`src/rtl/alu_seq.sv`:
```
// Multi-cycle unsigned ALU: single-cycle ADD/SUB, shift-add MUL and restoring DIV over WIDTH iterations.
// Operands are latched on start; results are registered and held until the next done pulse.
module alu_seq #(
  parameter int WIDTH = 8
) (
  input  logic             clk,
  input  logic             reset,
  input  logic             start,
  input  logic [1:0]       opcode,
  input  logic [WIDTH-1:0] inbus_a,
  input  logic [WIDTH-1:0] inbus_b,
  output logic [WIDTH-1:0] outbus,
  output logic [WIDTH-1:0] outbus_hi,
  output logic             carry,
  output logic             div_zero,
  output logic             busy,
  output logic             done
);

  typedef enum logic [1:0] {IDLE, CALC, FIN} state_t;

  localparam int CW = $clog2(WIDTH + 1);
  localparam logic [1:0] OP_ADD = 2'b00;
  localparam logic [1:0] OP_SUB = 2'b01;
  localparam logic [1:0] OP_MUL = 2'b10;
  localparam logic [1:0] OP_DIV = 2'b11;

  state_t           state, next_state;
  logic [1:0]       op_q;
  logic [WIDTH-1:0] a_q, b_q;
  logic [WIDTH-1:0] acc_hi, acc_lo;
  logic [CW-1:0]    cnt;
  logic             load, step, finish;

  logic [WIDTH:0]   add_res, sub_res, mul_sum, div_trial, div_diff;
  logic [WIDTH-1:0] mul_addend;

  always_comb begin
    next_state = state;
    load       = 1'b0;
    step       = 1'b0;
    finish     = 1'b0;
    case (state)
      IDLE: begin
        if (start) begin
          load       = 1'b1;
          next_state = CALC;
        end
      end
      CALC: begin
        if (op_q == OP_ADD || op_q == OP_SUB ||
            (op_q == OP_DIV && b_q == '0) || cnt == CW'(WIDTH)) begin
          finish     = 1'b1;
          next_state = FIN;
        end else begin
          step = 1'b1;
        end
      end
      FIN:     next_state = IDLE;
      default: next_state = IDLE;
    endcase
  end

  assign busy = (state == CALC);
  assign done = (state == FIN);

  // acc_lo holds the multiplier (MUL) or the dividend/quotient (DIV); acc_hi the partial product or remainder.
  assign add_res    = {1'b0, a_q} + {1'b0, b_q};
  assign sub_res    = {1'b0, a_q} - {1'b0, b_q};
  assign mul_addend = acc_lo[0] ? a_q : '0;
  assign mul_sum    = {1'b0, acc_hi} + {1'b0, mul_addend};
  assign div_trial  = {acc_hi, acc_lo[WIDTH-1]};
  assign div_diff   = div_trial - {1'b0, b_q};

  always_ff @(posedge clk or negedge reset) begin
    if (!reset) begin
      state     <= IDLE;
      op_q      <= OP_ADD;
      a_q       <= '0;
      b_q       <= '0;
      acc_hi    <= '0;
      acc_lo    <= '0;
      cnt       <= '0;
      outbus    <= '0;
      outbus_hi <= '0;
      carry     <= 1'b0;
      div_zero  <= 1'b0;
    end else begin
      state <= next_state;
      if (load) begin
        op_q   <= opcode;
        a_q    <= inbus_a;
        b_q    <= inbus_b;
        cnt    <= '0;
        acc_hi <= '0;
        acc_lo <= (opcode == OP_MUL) ? inbus_b : inbus_a;
      end
      if (step) begin
        cnt <= cnt + CW'(1);
        if (op_q == OP_MUL) begin
          {acc_hi, acc_lo} <= {mul_sum, acc_lo[WIDTH-1:1]};
        end else if (!div_diff[WIDTH]) begin
          acc_hi <= div_diff[WIDTH-1:0];
          acc_lo <= {acc_lo[WIDTH-2:0], 1'b1};
        end else begin
          acc_hi <= div_trial[WIDTH-1:0];
          acc_lo <= {acc_lo[WIDTH-2:0], 1'b0};
        end
      end
      if (finish) begin
        div_zero <= 1'b0;
        case (op_q)
          OP_ADD: begin
            outbus    <= add_res[WIDTH-1:0];
            outbus_hi <= '0;
            carry     <= add_res[WIDTH];
          end
          OP_SUB: begin
            outbus    <= sub_res[WIDTH-1:0];
            outbus_hi <= '0;
            carry     <= sub_res[WIDTH];
          end
          OP_MUL: begin
            outbus    <= acc_lo;
            outbus_hi <= acc_hi;
            carry     <= 1'b0;
          end
          default: begin
            carry <= 1'b0;
            if (b_q == '0) begin
              outbus    <= '1;
              outbus_hi <= a_q;
              div_zero  <= 1'b1;
            end else begin
              outbus    <= acc_lo;
              outbus_hi <= acc_hi;
            end
          end
        endcase
      end
    end
  end

endmodule
```
`config.mk`:
```
export PLATFORM = asap7
export DESIGN_NAME = alu_seq
export DESIGN_NICKNAME = d
export VERILOG_FILES = /design/src/rtl/alu_seq.sv
export SDC_FILE = /design/constraint.sdc
export NUM_CORES = 1
export LEC_CHECK = 0
export CAP_MARGIN = 5
export CELL_PAD_IN_SITES_DETAIL_PLACEMENT = 2
export CELL_PAD_IN_SITES_GLOBAL_PLACEMENT = 2
export CORE_UTILIZATION = 39
export CORNER = TC
export CTS_CLUSTER_DIAMETER = 50
export DETAILED_ROUTE_END_ITERATION = 10
export DONT_BUFFER_PORTS = 1
export GPL_TIMING_DRIVEN = 0
export PLACE_DENSITY_LB_ADDON = 0.1
export SLEW_MARGIN = 20
export SYNTH_ARGS = -nofsm -noshare
export SYNTH_HDL_FRONTEND = slang
export SYNTH_SLANG_ARGS = --single-unit
```
`constraint.sdc`:
```
# times in ps, capacitances in fF
create_clock -name clk -period 410 [get_ports clk]
set_input_delay 41 -clock clk [delete_from_list [all_inputs] [get_ports clk]]
set_output_delay 41 -clock clk [all_outputs]
set_load 1 [all_outputs]
```
* Word level (Yosys, flattened, before mapping)
Index checks and enable logic that the tools add are counted.
Operators by class: shift operators 0, $add $sub $neg 5, multipliers 0, muxes and demuxes 28, magnitude comparators 0, equal/unequal tests 9, reduce and logical (&&, ||, !) cells 11, divide/modulo/power cells 0, bitwise gates (word level) 0
Operators by type and width (count):
- 8-bit two-way mux | 11
- 8-bit one-hot mux with 3 select lines | 1
- 8-bit by 8-bit adder with 9-bit output | 2
- 8-bit one-hot mux with 2 select lines | 1
- 1-bit two-way mux | 9
- 8-bit by 8-bit subtractor with 9-bit output | 1
- 9-bit by 8-bit subtractor with 9-bit output | 1
- 2-bit equality test (second input constant) | 4
- 8-bit zero test | 1
- 4-bit two-way mux | 2
- 4-bit by 1-bit adder with 4-bit output (second input constant) | 1
- 2-bit by 1-bit equality test with 1-bit output (second input constant) | 2
- 4-bit equality test (second input constant) | 1
- 2-bit zero test | 2
- 2-bit two-way mux | 2
- 2-bit one-hot mux with 2 select lines | 1
- 1-bit logical OR | 3
- 3-bit OR reduction | 1
- 2-bit by 1-bit != test with 1-bit output (second input constant) | 1
- 2-bit != test (second input constant) | 1
- 1-bit one-hot mux with 2 select lines | 1
- 2-bit AND reduction | 1
- 2-bit nonzero test | 1
- 2-bit OR reduction | 1
- 1-bit logical AND | 1
Storage, ports and cells: memory bits (writable) 0, latch bits 0, memories 0, output and inout bits 20, word-level logic and storage cells 64, bits in registers 58, bits in read-only memories 0, input bits 21

* Longest topological paths before layout
Gate-level depths: netlist of run 1.
word-level depth 7, depth in mapped cells 12

* Least setup slack after synthesis of run 1
Ideal clock, no wire load.
kind register to register, from register a_q[1], to register outbus[7], buffers on the path 1, arrival time 381.3 ps, stages on the path, launching flop included 13, slack 7.4 ps, cell sequence DFFASRHQNx1 BUFx2 INVx1 FAx1 INVx1 FAx1 MAJx2 MAJx2 MAJx2 MAJx2 XNOR2x2 OA21x2 AO221x1
On the way: word-level cells in the longest chain between the ends 2, elaborated cells on any way between the ends 3
Ends and longest elaborated chain:
- start, declared | RTL line 30 | logic [WIDTH-1:0] a_q, b_q;
- start signal, assigned | RTL line 92 | a_q <= inbus_a;
- 8-bit by 8-bit subtractor with 9-bit output or 8-bit by 8-bit adder with 9-bit output (tied branches) | RTL line 69, 68
- 8-bit one-hot mux with 3 select lines * | RTL line 112 | case (op_q)
- end signal, assigned | RTL line 114 | outbus <= add_res[WIDTH-1:0];
- end signal, assigned | RTL line 119 | outbus <= sub_res[WIDTH-1:0];
- end signal, assigned | RTL line 124 | outbus <= acc_lo;
- end, declared | RTL line 12 | output logic [WIDTH-1:0] outbus,
Mark *: on every way between the ends. The rest lies on a longest branch, timed or not. A chain may end at the register's enable or synchronous reset.

* Final worst setup path of run 1
from register a_q[0], to register outbus[7]
The elaborated chain is that of the path after synthesis.

==> results of run 1 <==
routing by layer:
| metal | part of all wire [%] | track usage (%) | vias to the layer above |
|---|---|---|---|
| M1 | - | - | 1913 |
| M2 | 41 | 23.1 | 2963 |
| M5 | 1.2 | 1.54 | 0 |
| M3 | 50 | 19.9 | 244 |
| M7 | 0 | 0 | - |
| M6 | 0 | 0 | 0 |
| M4 | 8.1 | 2.95 | 27 |
cells by family after synthesis:
logic type / Yosys count / share of synthesized area [%]
other cells: 1 / 0.0641
fa+ha+maj: 24 / 5.04
compound gates: 161 / 26.2
buf+inv: 93 / 8.12
xor+xnor: 38 / 8.99
simple gates: 149 / 19.4
flops: 58 / 32.2
worst paths after layout:
kind,end,startpoint
min reg2reg,outbus[2],outbus[2]
min in group asynchronous,outbus[6],reset
max in group asynchronous,b_q[7],reset
min,acc_lo[1],inbus_a[1]
max,outbus[7],a_q[0]
max reg2reg,outbus[7],a_q[0]
critical path: stages (launching register included):
cell and delay, ps:
DFFASRHQNx1 71, BUFx6f 27, NOR2x1 19, FAx1 25, INVx1 21, FAx1 26, MAJx2 35, MAJx2 31
MAJx2 30, MAJx2 29, XNOR2x2 30, OA21x2 20, AO221x1 20
cell usage after synthesis (all sizes together) (2+ instances only):
cell type   n  area [um^2]
AO21       60         5.25
DFFASRHQN  58         22.0
INV        55         2.45
AND2       40         3.50
BUF        38         3.09
XNOR2      28         4.53
AND3       25         2.20
OR3        24         2.10
NOR2       22         1.92
OA211      22         2.57
NAND2      21         1.84
OA21       21         2.14
MAJ        20         2.62
AOI21      17         1.98
OAI21      16         1.87
XOR2       10         1.60
OR2         9        0.787
AO221       8         1.17
AO32        4        0.467
FA          4        0.816
OR4         4        0.408
OA31        3        0.656
AND4        2        0.204
AO211       2        0.467
AOI22       2        0.292
OAI22       2        0.292
sequential cells by signal, summed over array words and instances (netlist names):
name,cells
cnt,4
outbus_hi,8
a_q,8
div_zero,1
op_q,2
outbus,8
state,2
acc_hi,8
b_q,8
carry,1
acc_lo,8
cell type report:
cell class / instances / area share, %
clock inverter: 3 / 0.300
inverter: 55 / 3.20
clock buffer: 13 / 2.02
sequential: 58 / 28.2
buffer: 38 / 4.06
tap: 96 / 3.60
multi-input combinational: 372 / 52.3
timing repair buffer: 30 / 3.05
tie: 58 / 3.26
per-stage QoR:
stage	worst slack [ps]	hold WS, ps	utilization [%]	setup TNS [ps]
after CTS	0.555	0.270	45.3	0
after global placement	-15.4	21.3	43.1	-24.9
final	10.5	6.15	45.6	0
after global routing	-2.37	2.36	45.6	-2.37
after floorplan	7.41	19.8	-	0
after detailed placement	-16.1	21.1	43.1	-26.3
power breakdown:
part | internal, mW | leakage, nW | switching [mW]
clock network | 0.0731 | 2.25 | 0.0661
logic | 0.568 | 44.3 | 0.553
registers | 0.273 | 9.76 | 0.0724
timing repair:
action,4_1_cts,5_1_grt
pin swaps,0,1
hold buffers,22,2
endpoints found under the setup margin,3,4
setup buffers,2,4
endpoints found under the hold margin,76,2
==> key figures, run 1 <==
Power and ir drop
  – PwrDens: 20600 mW/mm^2
  – Leak: 56.3 nW
  – Total design power: 1.61 mW
  – Peak supply drop: 0.00390 V

Flow run
  – # Max-Cap Violations: 0

Cells and area
  – Antenna Cells: 0
  – Final cell count without fillers: 723
  – Layout area overhead: 14.1%
  – Most frequent cells in the layout: AO21x1, DFFASRHQNx1, TIEHIx1
  – Layout cell share with drive strength beyond 1: 39.1%
  – Post-Layout Inst Area: 77.8 um^2
  – FF+latch area: 22.0 um^2
  – Most common cell after layout, fill and taps aside: AO21x1
  – # fillers: 1132
  – Area of the multi-input gates: 40.7 um^2
  – NumNets Final: 647

Die
  – DIE AREA: 232 um^2
  – Row cnt: 48
  – Die Y: 15.2 um
  – Core Region: 171 um^2
  – DIE WIDTH: 15.2 um
  – Ports: 41
  – Initial Util: 40.0%

Setup path
  – CP max FO: 5
  – R2r worst-path depth: 12
  – Crit path kind: flop to flop
  – Required @ worst endpoint: 457 ps
  – Crit start category: flop
  – Flop2flop setup slack: 10 ps
  – Critical path arrival: 446 ps
  – CP Capture Type: flop

STA
  – Worst slew margin: 66.7%
  – Final min period: 400 ps
  – Period utilization: 97.4%
  – Final Max Slew Viols: 0
  – Highest clock rate: 2.50 GHz
  – Final hold vios: 0
  – Slew of the pin with the lowest slew margin: 106 ps
  – Final setup viols: 0
  – Worst Skew: 5.02 ps
  – RSZ-0062 raised after global routing: true

Global routing
  – Largest net degree at the start of global routing: 55
  – Wire length of the first global-routing pass: 2770 um
  – Vias in the first global route: 4964
  – Gr ovfl total: 0
  – GRT Total Usage: 9.78%

Yosys
  – Seq cells post-synth: 58
  – Mapped Avg Cell Area: 0.130 um^2
  – Mapped Cells: 524
  – Warnings from Yosys: 1
  – Yosys cell types: 39
  – Area of the mapped netlist: 68.2 um^2
  – Register area share after synthesis: 32.2%
  – Dominant synthesized flop cell: DFFASRHQNx1
  – Synth async-reset ratio: 100%

Placed design
  – Placed Instances: 677
  – Post-DP HPWL: 1410 um
  – Placed inst area: 73.5 um^2
  – IO buf count: 0
  – Final GP Congestion: 0.586

Detailed routing
  – Routed wire length: 1800 um
  – Wire per inst: 2.49 um
  – Antenna-violating nets left: 0
  – Post-route DRC: 0
  – Via density: 7.12
  – Via Count: 5147
  – M2 wire length: 736 um
  – DR WL M3: 895 um
  – 1st-iter DRT viols: 128
  – DR WL M4: 145 um
  – First drt pass iteration count: 4

Clock network
  – Root Driver: BUFx4
  – Clk sinks: 58
  – Clk Latency, worst-skew pair: 63 ps
  – Reg clk slew, reported paths: 22 ps
  – Htree depth: 3
  – CTS Buf Count: 9
  – Clock tree buffer depth: 2
  – CTS tree: built

Status
  – Outcome: completed

Worst hold path
  – Worst Hold Path Cells: 2
  – Worst min path class: primary input to flop
Note: power is estimated with default switching activity, not from simulation.
==> run 2, diff against run 1 <==
--- a/config.mk
+++ b/config.mk
@@ -14,6 +14,7 @@
 export DETAILED_ROUTE_END_ITERATION = 10
 export DONT_BUFFER_PORTS = 1
 export GPL_TIMING_DRIVEN = 0
+export MAX_ROUTING_LAYER = M5
 export PLACE_DENSITY_LB_ADDON = 0.1
 export SLEW_MARGIN = 20
 export SYNTH_ARGS = -nofsm -noshare
==> key figures, run 2 (synthesized netlist as in run 1, its figures left out) <==
Die
  – Die Y: 15.2 um (unchanged)
  – Initial Util: 40.0% (unchanged)
  – DIE AREA: 232 um^2 (unchanged)
  – Core Region: 171 um^2 (unchanged)
  – DIE WIDTH: 15.2 um (unchanged)
  – Ports: 41 (unchanged)
  – Row cnt: 48 (unchanged)

Flow run
  – # Max-Cap Violations: 0 (unchanged)

Global routing
  – Gr ovfl total: 0 (unchanged)
  – Vias in the first global route: 4969 (+0.10%)
  – Largest net degree at the start of global routing: 56 (+1.8%)
  – Wire length of the first global-routing pass: 2770 um (-0.14%)
  – GRT Total Usage: 12.7% (+2.9 points)

STA
  – Final hold vios: 0 (unchanged)
  – RSZ-0062 raised after global routing: true
  – Final setup viols: 0 (unchanged)
  – Worst Skew: 5.19 ps (+0.175 ps)
  – Fin worst setup slack: 10.1 ps (-0.407 ps)
  – Final min period: 400 ps (+0.407 ps)
  – Worst slew margin: 67.4% (+0.63 points)
  – Highest clock rate: 2.50 GHz (-0.10%)
  – Final Max Slew Viols: 0 (unchanged)
  – Period utilization: 97.5% (+0.099 points)
  – Slew of the pin with the lowest slew margin: 104 ps (-2.02 ps)
  – Fin Setup TNS: 0 ps (unchanged)

Detailed routing
  – 1st-iter DRT viols: 97 (-24%)
  – Post-route DRC: 0 (unchanged)
  – Routed wire length: 1800 um (about the same)
  – Wire per inst: 2.49 um (about the same)
  – Via density: 6.99 (-1.8%)
  – Via Count: 5053 (-1.8%)
  – Antenna-violating nets left: 0 (unchanged)
  – First drt pass iteration count: 4 (unchanged)

Clock network
  – Reg clk slew, reported paths: 22 ps (about the same)
  – Htree depth: 3 (unchanged)
  – CTS tree: built
  – Root Driver: BUFx4
  – Clk sinks: 58 (unchanged)
  – Clock tree buffer depth: 2 (unchanged)
  – Clk Latency, worst-skew pair: 63 ps (about the same)
  – CTS Buf Count: 9 (unchanged)

Placed design
  – Post-place setup slack: -16.1 ps (-0.0674 ps)
  – Post-DP HPWL: 1410 um (unchanged)
  – Placed inst area: 73.5 um^2 (unchanged)
  – Final GP Congestion: 0.622 (+6.2%)
  – IO buf count: 0 (unchanged)

Status
  – Outcome: completed

Cells and area
  – Layout cell share with drive strength beyond 1: 39.1% (unchanged)
  – Post-Layout Inst Area: 77.8 um^2 (unchanged)
  – Most frequent cells in the layout: AO21x1, DFFASRHQNx1, TIEHIx1
  – Layout area overhead: 14.1% (unchanged)
  – Most common cell after layout, fill and taps aside: AO21x1
  – NumNets Final: 647 (unchanged)
  – Util after Layout: 45.6% (unchanged)
  – Antenna Cells: 0 (unchanged)

Setup path
  – Required @ worst endpoint: 457 ps (about the same)
  – CP most frequent cell: MAJx2
  – Crit-path cells: BUFx2 > INVx2 > FAx1 > INVx1 > FAx1 > MAJx2 > MAJx2 > MAJx2 > MAJx2 > XNOR2x2 > OA21x2 > AO221x1
  – Critical path arrival: 447 ps (about the same)
  – CP Capture Type: flop
  – Crit start category: flop
  – Critical Path Max Stage Delay: 64 ps (-7 ps)
  – Slowest cell on the critical path: DFFASRHQNx1
  – Crit path kind: flop to flop
  – CP max FO: 7 (+2)

Worst hold path
  – Worst min path class: primary input to flop

Power and ir drop
  – Peak supply drop: 0.00390 V (about the same)
  – PwrDens: 20600 mW/mm^2 (about the same)
  – Leak: 56.3 nW (unchanged)
  – Total design power: 1.61 mW (about the same)
==> run 2: final timing paths <==
| check | endpoint | depth (start not counted) | slack (ps) | from |
|---|---|---|---|---|
| setup reg to reg | outbus[7] | 12 | 10 | a_q[1] |
| hold reg to reg | outbus[2] | 1 | 56 | outbus[2] |
| min in group asynchronous | outbus[6] | 3 | 11 | reset |
| setup / recovery | outbus[7] | 12 | 10 | a_q[1] |
| max in group asynchronous | b_q[7] | 4 | 340 | reset |
| hold / removal | acc_lo[1] | 2 | 6 | inbus_a[1] |
==> run 2: through the flow <==
stage	hold slack, ps	cells
after CTS	0.257	717
final	6.02	723
after global routing	2.26	723
after detailed placement	21.1	677
after global placement	21.3	677
after floorplan	19.8	581
==> run 2: where the power goes <==
group          internal, mW  switching, mW  leakage [nW]
logic                 0.568          0.554          44.3
registers             0.273         0.0727          9.76
clock network        0.0731         0.0665          2.25
==> run 2: worst max-delay path, delay by kind of cell, from the launching register on <==
family,cells,cell delay [ps]
flops,1,64
xor+xnor,1,30
fa+ha+maj,6,174
compound gates,2,39
buf+inv,3,75
==> run 2: what timing repair did <==
item | in CTS | in global routing
setup buffers | 2 | 4
pin swaps | 0 | 1
hold endpoints to repair | 76 | 2
hold buffers | 22 | 2
endpoints found under the setup margin | 3 | 4
==> run 2: area by class of cell <==
class | count | area, um^2
buffer | 38 | 3.16
clock buffer | 13 | 1.57
clock inverter | 3 | 0.233
fill | 1132 | 92.9
inverter | 55 | 2.49
multi-input combinational | 372 | 40.7
sequential | 58 | 22.0
tap | 96 | 2.80
tie | 58 | 2.54
timing repair buffer | 30 | 2.38
==> run 2: metal layers <==
metal | track usage [%] | routed length (um)
M7 | - | 0
M2 | 23.3 | 745
M3 | 19.8 | 894
M6 | - | 0
M5 | 1.61 | 23
M4 | 2.78 | 136
==> run 3, diff against run 2 <==
--- a/config.mk
+++ b/config.mk
@@ -5,10 +5,11 @@
 export SDC_FILE = /design/constraint.sdc
 export NUM_CORES = 1
 export LEC_CHECK = 0
+export ABC_AREA = 1
 export CAP_MARGIN = 5
 export CELL_PAD_IN_SITES_DETAIL_PLACEMENT = 2
 export CELL_PAD_IN_SITES_GLOBAL_PLACEMENT = 2
-export CORE_UTILIZATION = 39
+export CORE_UTILIZATION = 38
 export CORNER = TC
 export CTS_CLUSTER_DIAMETER = 50
 export DETAILED_ROUTE_END_ITERATION = 10
==> key figures, run 3 <==
Status
  – Outcome: completed

Clock network
  – Hold-fix buffers, CTS: 40 (+82%)
  – Root Driver: BUFx4
  – Clk sinks: 58 (unchanged)
  – Clock tree buffer depth: 2 (unchanged)
  – Post-CTS Setup Inserts: 0 (-2)
  – CTS tree: built
  – Htree depth: 3 (unchanged)
  – Clk Latency, worst-skew pair: 67 ps (+3 ps)
  – CTS Buf Count: 9 (unchanged)
  – Reg clk slew, reported paths: 24 ps (+2 ps)

Detailed routing
  – Antenna-violating nets left: 0 (unchanged)
  – 1st-iter DRT viols: 103 (+6.2%)
  – Via density: 6.73 (-3.7%)
  – Via Count: 5748 (+14%)
  – Wire per inst: 2.45 um (-1.4%)
  – Routed wire length: 2100 um (+16%)
  – First drt pass iteration count: 4 (unchanged)
  – Post-route DRC: 0 (unchanged)

Cells and area
  – Layout area overhead: 13.5%
  – # fillers: 1379 (+22%)
  – Final cell count without fillers: 854 (+18%)
  – Post-Layout Inst Area: 86.6 um^2 (+11%)
  – Antenna Cells: 0 (unchanged)
  – NumNets Final: 770 (+19%)
  – Layout cell share with drive strength beyond 1: 22.3% (-17 points)
  – Most frequent cells in the layout: NOR2x1, INVx1, NAND2x1
  – Most common cell after layout, fill and taps aside: NOR2x1

STA
  – Final hold vios: 0 (unchanged)
  – RSZ-0062 raised after global routing: false
  – Slew of the pin with the lowest slew margin: 107 ps (+2.48 ps)
  – Highest clock rate: 2.57 GHz (+2.7%)
  – Final min period: 389 ps (-10.6 ps)
  – Worst slew margin: 66.6% (-0.78 points)
  – Final Max Slew Viols: 0 (unchanged)
  – Fin Setup TNS: 0 ps (unchanged)
  – Period utilization: 95.0% (-2.6 points)
  – Worst Skew: 5.97 ps (+0.778 ps)
  – Final setup viols: 0 (unchanged)

Setup path
  – Required @ worst endpoint: 458 ps (about the same)
  – R2r worst-path depth: 11 (-1)
  – Buf/Inv on CP: 2 (-1)
  – Worst path top cell family by delay: compound AO/OA/AOI/OAI gates
  – Crit start category: flop
  – Flop2flop setup slack: 21 ps (+11 ps)
  – R2R Path Start: acc_lo[7]
  – Critical Path Max Stage Delay: 88 ps (+24 ps)
  – Slowest cell on the critical path: DFFASRHQNx1
  – CP max FO: 9 (+2)
  – Crit-path cells: INVx1 > NOR2x1 > FAx1 > INVx1 > AOI21x1 > OAI21x1 > OAI21x1 > XOR2x2 > OAI21x1 > NOR2x1 > OAI21x1
  – CP Capture Type: flop
  – CP most frequent cell: OAI21x1
  – Capturing point of the worst reg2reg path: acc_hi[5]
  – Critical path arrival: 437 ps (-9 ps)
  – Crit path kind: flop to flop

Die
  – Row cnt: 52 (+8.3%)
  – Die Y: 16.2 um (+6.2%)
  – Ports: 41 (unchanged)
  – DIE AREA: 261 um^2 (+13%)
  – Initial Util: 38.5% (-1.4 points)
  – Core Region: 198 um^2 (+16%)
  – DIE WIDTH: 16.2 um (+6.2%)

Power and ir drop
  – Leak: 58.6 nW (+4.1%)
  – Peak supply drop: 0.00368 V (-5.7%)
  – PwrDens: 21600 mW/mm^2 (+4.8%)
  – Total design power: 1.87 mW (+17%)

Worst hold path
  – Worst min path class: primary input to flop
  – Min-Delay Endpoint: acc_lo[0]
  – Worst Hold Path Cells: 3 (+1)
  – Hold Startpoint: inbus_b[0]

Yosys
  – XOR/XNOR share of the synthesized area: 6.94% (-2.1 points)
  – Synth top area share: 28.8% (-3.4 points)
  – Most frequent cell after synthesis: NOR2x1
  – Adder-Cell Fraction of Synth Area: 1.41% (-3.6 points)
  – Main combinational cell family by area after synthesis: simple AND/OR/NAND/NOR gates
  – Mapped Cells: 637 (+22%)
  – Commonest cells post-synth: NOR2x1, INVx1, NAND2x1
  – Mapped Avg Cell Area: 0.120 um^2 (-8.1%)
  – Register area share after synthesis: 28.8% (-3.4 points)
  – Simple-gate share of the synthesized area: 27.6% (+8.2 points)
  – Compound-Gate Fraction of Synth Area: 26.8% (+0.59 points)
  – Area of the mapped netlist: 76.3 um^2 (+12%)
  – Seq cells post-synth: 58 (unchanged)
  – Biggest area consumer among synthesized cells: DFFASRHQNx1
  – Warnings from Yosys: 1 (unchanged)
  – Area contributors post-synth: DFFASRHQNx1, NOR2x1, NAND2x1, OAI21x1, AO21x1
  – Dominant synthesized flop cell: DFFASRHQNx1
  – Yosys cell types: 33 (-15%)
  – Synth async-reset ratio: 100% (unchanged)

Placed design
  – Post-DP HPWL: 1600 um (+13%)
  – IO buf count: 0 (unchanged)
  – Placed inst area: 81.8 um^2 (+11%)
  – Final GP Congestion: 0.647 (+4.1%)
  – Placed Instances: 798 (+18%)

Global routing
  – Gr ovfl total: 0 (unchanged)
  – Vias in the first global route: 5680 (+14%)
  – Wire length of the first global-routing pass: 3230 um (+17%)
  – Largest net degree at the start of global routing: 51 (-8.9%)
  – GRT Total Usage: 13.0% (+0.30 points)

Flow run
  – # Max-Cap Violations: 0 (unchanged)
==> run 3: changes by cell type after synthesis, moves of 19 or more <==
cell     before  now
NAND2x1      21   81
INVx1        52   85
XNOR2x2      25    4
XOR2x2       10   29
OAI21x1      16   51
AND2x2       40   14
NOR2x1       22  103
==> run 3: through the flow <==
step	hold WS (ps)	utilization [%]	setup WS, ps
after floorplan	19.8	-	65.6
after global placement	21.0	41.3	25.6
after detailed placement	20.8	41.3	17.4
after CTS	4.73	43.8	19.0
after global routing	4.76	43.8	0.643
final	7.07	43.8	20.7
==> run 3: layout make-up <==
| cell class | count | area, um^2 | area share, % |
|---|---|---|---|
| flip-flops and latches | 58 | 22.0 | 25.4 |
| well taps | 104 | 3.03 | 3.50 |
| inverters | 87 | 3.83 | 4.43 |
| plain buffers | 31 | 2.57 | 2.96 |
| clock inverters | 7 | 0.846 | 0.977 |
| repair buffers | 40 | 3.02 | 3.49 |
| multi-input cells | 460 | 47.8 | 55.3 |
| tie cells | 58 | 2.54 | 2.93 |
| clock buffers | 9 | 0.919 | 1.06 |
==> run 3: worst max-delay path by stage <==
| stage | startpoint | to | slack (ps) | cells past startpoint |
|---|---|---|---|---|
| floorplan | b_q[1] | acc_hi[2] | 66 | 10 |
| global placement | acc_lo[7] | acc_hi[0] | 26 | 11 |
| detailed placement | acc_lo[7] | acc_hi[5] | 17 | 11 |
| CTS | acc_lo[7] | acc_hi[5] | 19 | 11 |
| global route | acc_lo[7] | acc_hi[5] | 0.6 | 11 |
| finish | acc_lo[7] | acc_hi[5] | 21 | 11 |
==> run 3: cells by family after synthesis <==
| kind of cell | count (synthesis) |
|---|---|
| simple gates | 233 |
| compound gates | 188 |
| buf+inv | 118 |
| flops | 58 |
| xor+xnor | 33 |
| fa+ha+maj | 6 |
| other cells | 1 |
==> run 3: layer usage <==
layer	GRT usage [%]	vias up	part of all wire [%]	routed length (um)
M2	23.2	3304	42	878
M4	2.20	31	5.5	116
M5	1.72	0	1.6	33
M1	-	2198	-	-
M7	-	-	0	0
M6	-	0	0	0
M3	21.2	215	51	1070
==> run 3: worst register-to-register path, stage delays in order (launching register included) <==
cell	delay (ps)
DFFASRHQNx1	88
INVx1	39
NOR2x1	29
FAx1	39
INVx1	24
AOI21x1	23
OAI21x1	15
OAI21x1	18
XOR2x2	46
OAI21x1	20
NOR2x1	18
OAI21x1	15
==> run 3: power by group <==
group	leakage [nW]	internal, mW	switching (mW)	total (mW)
logic	47.2	0.578	0.825	1.40
registers	9.64	0.269	0.0729	0.342
clock network	1.83	0.0485	0.0807	0.129
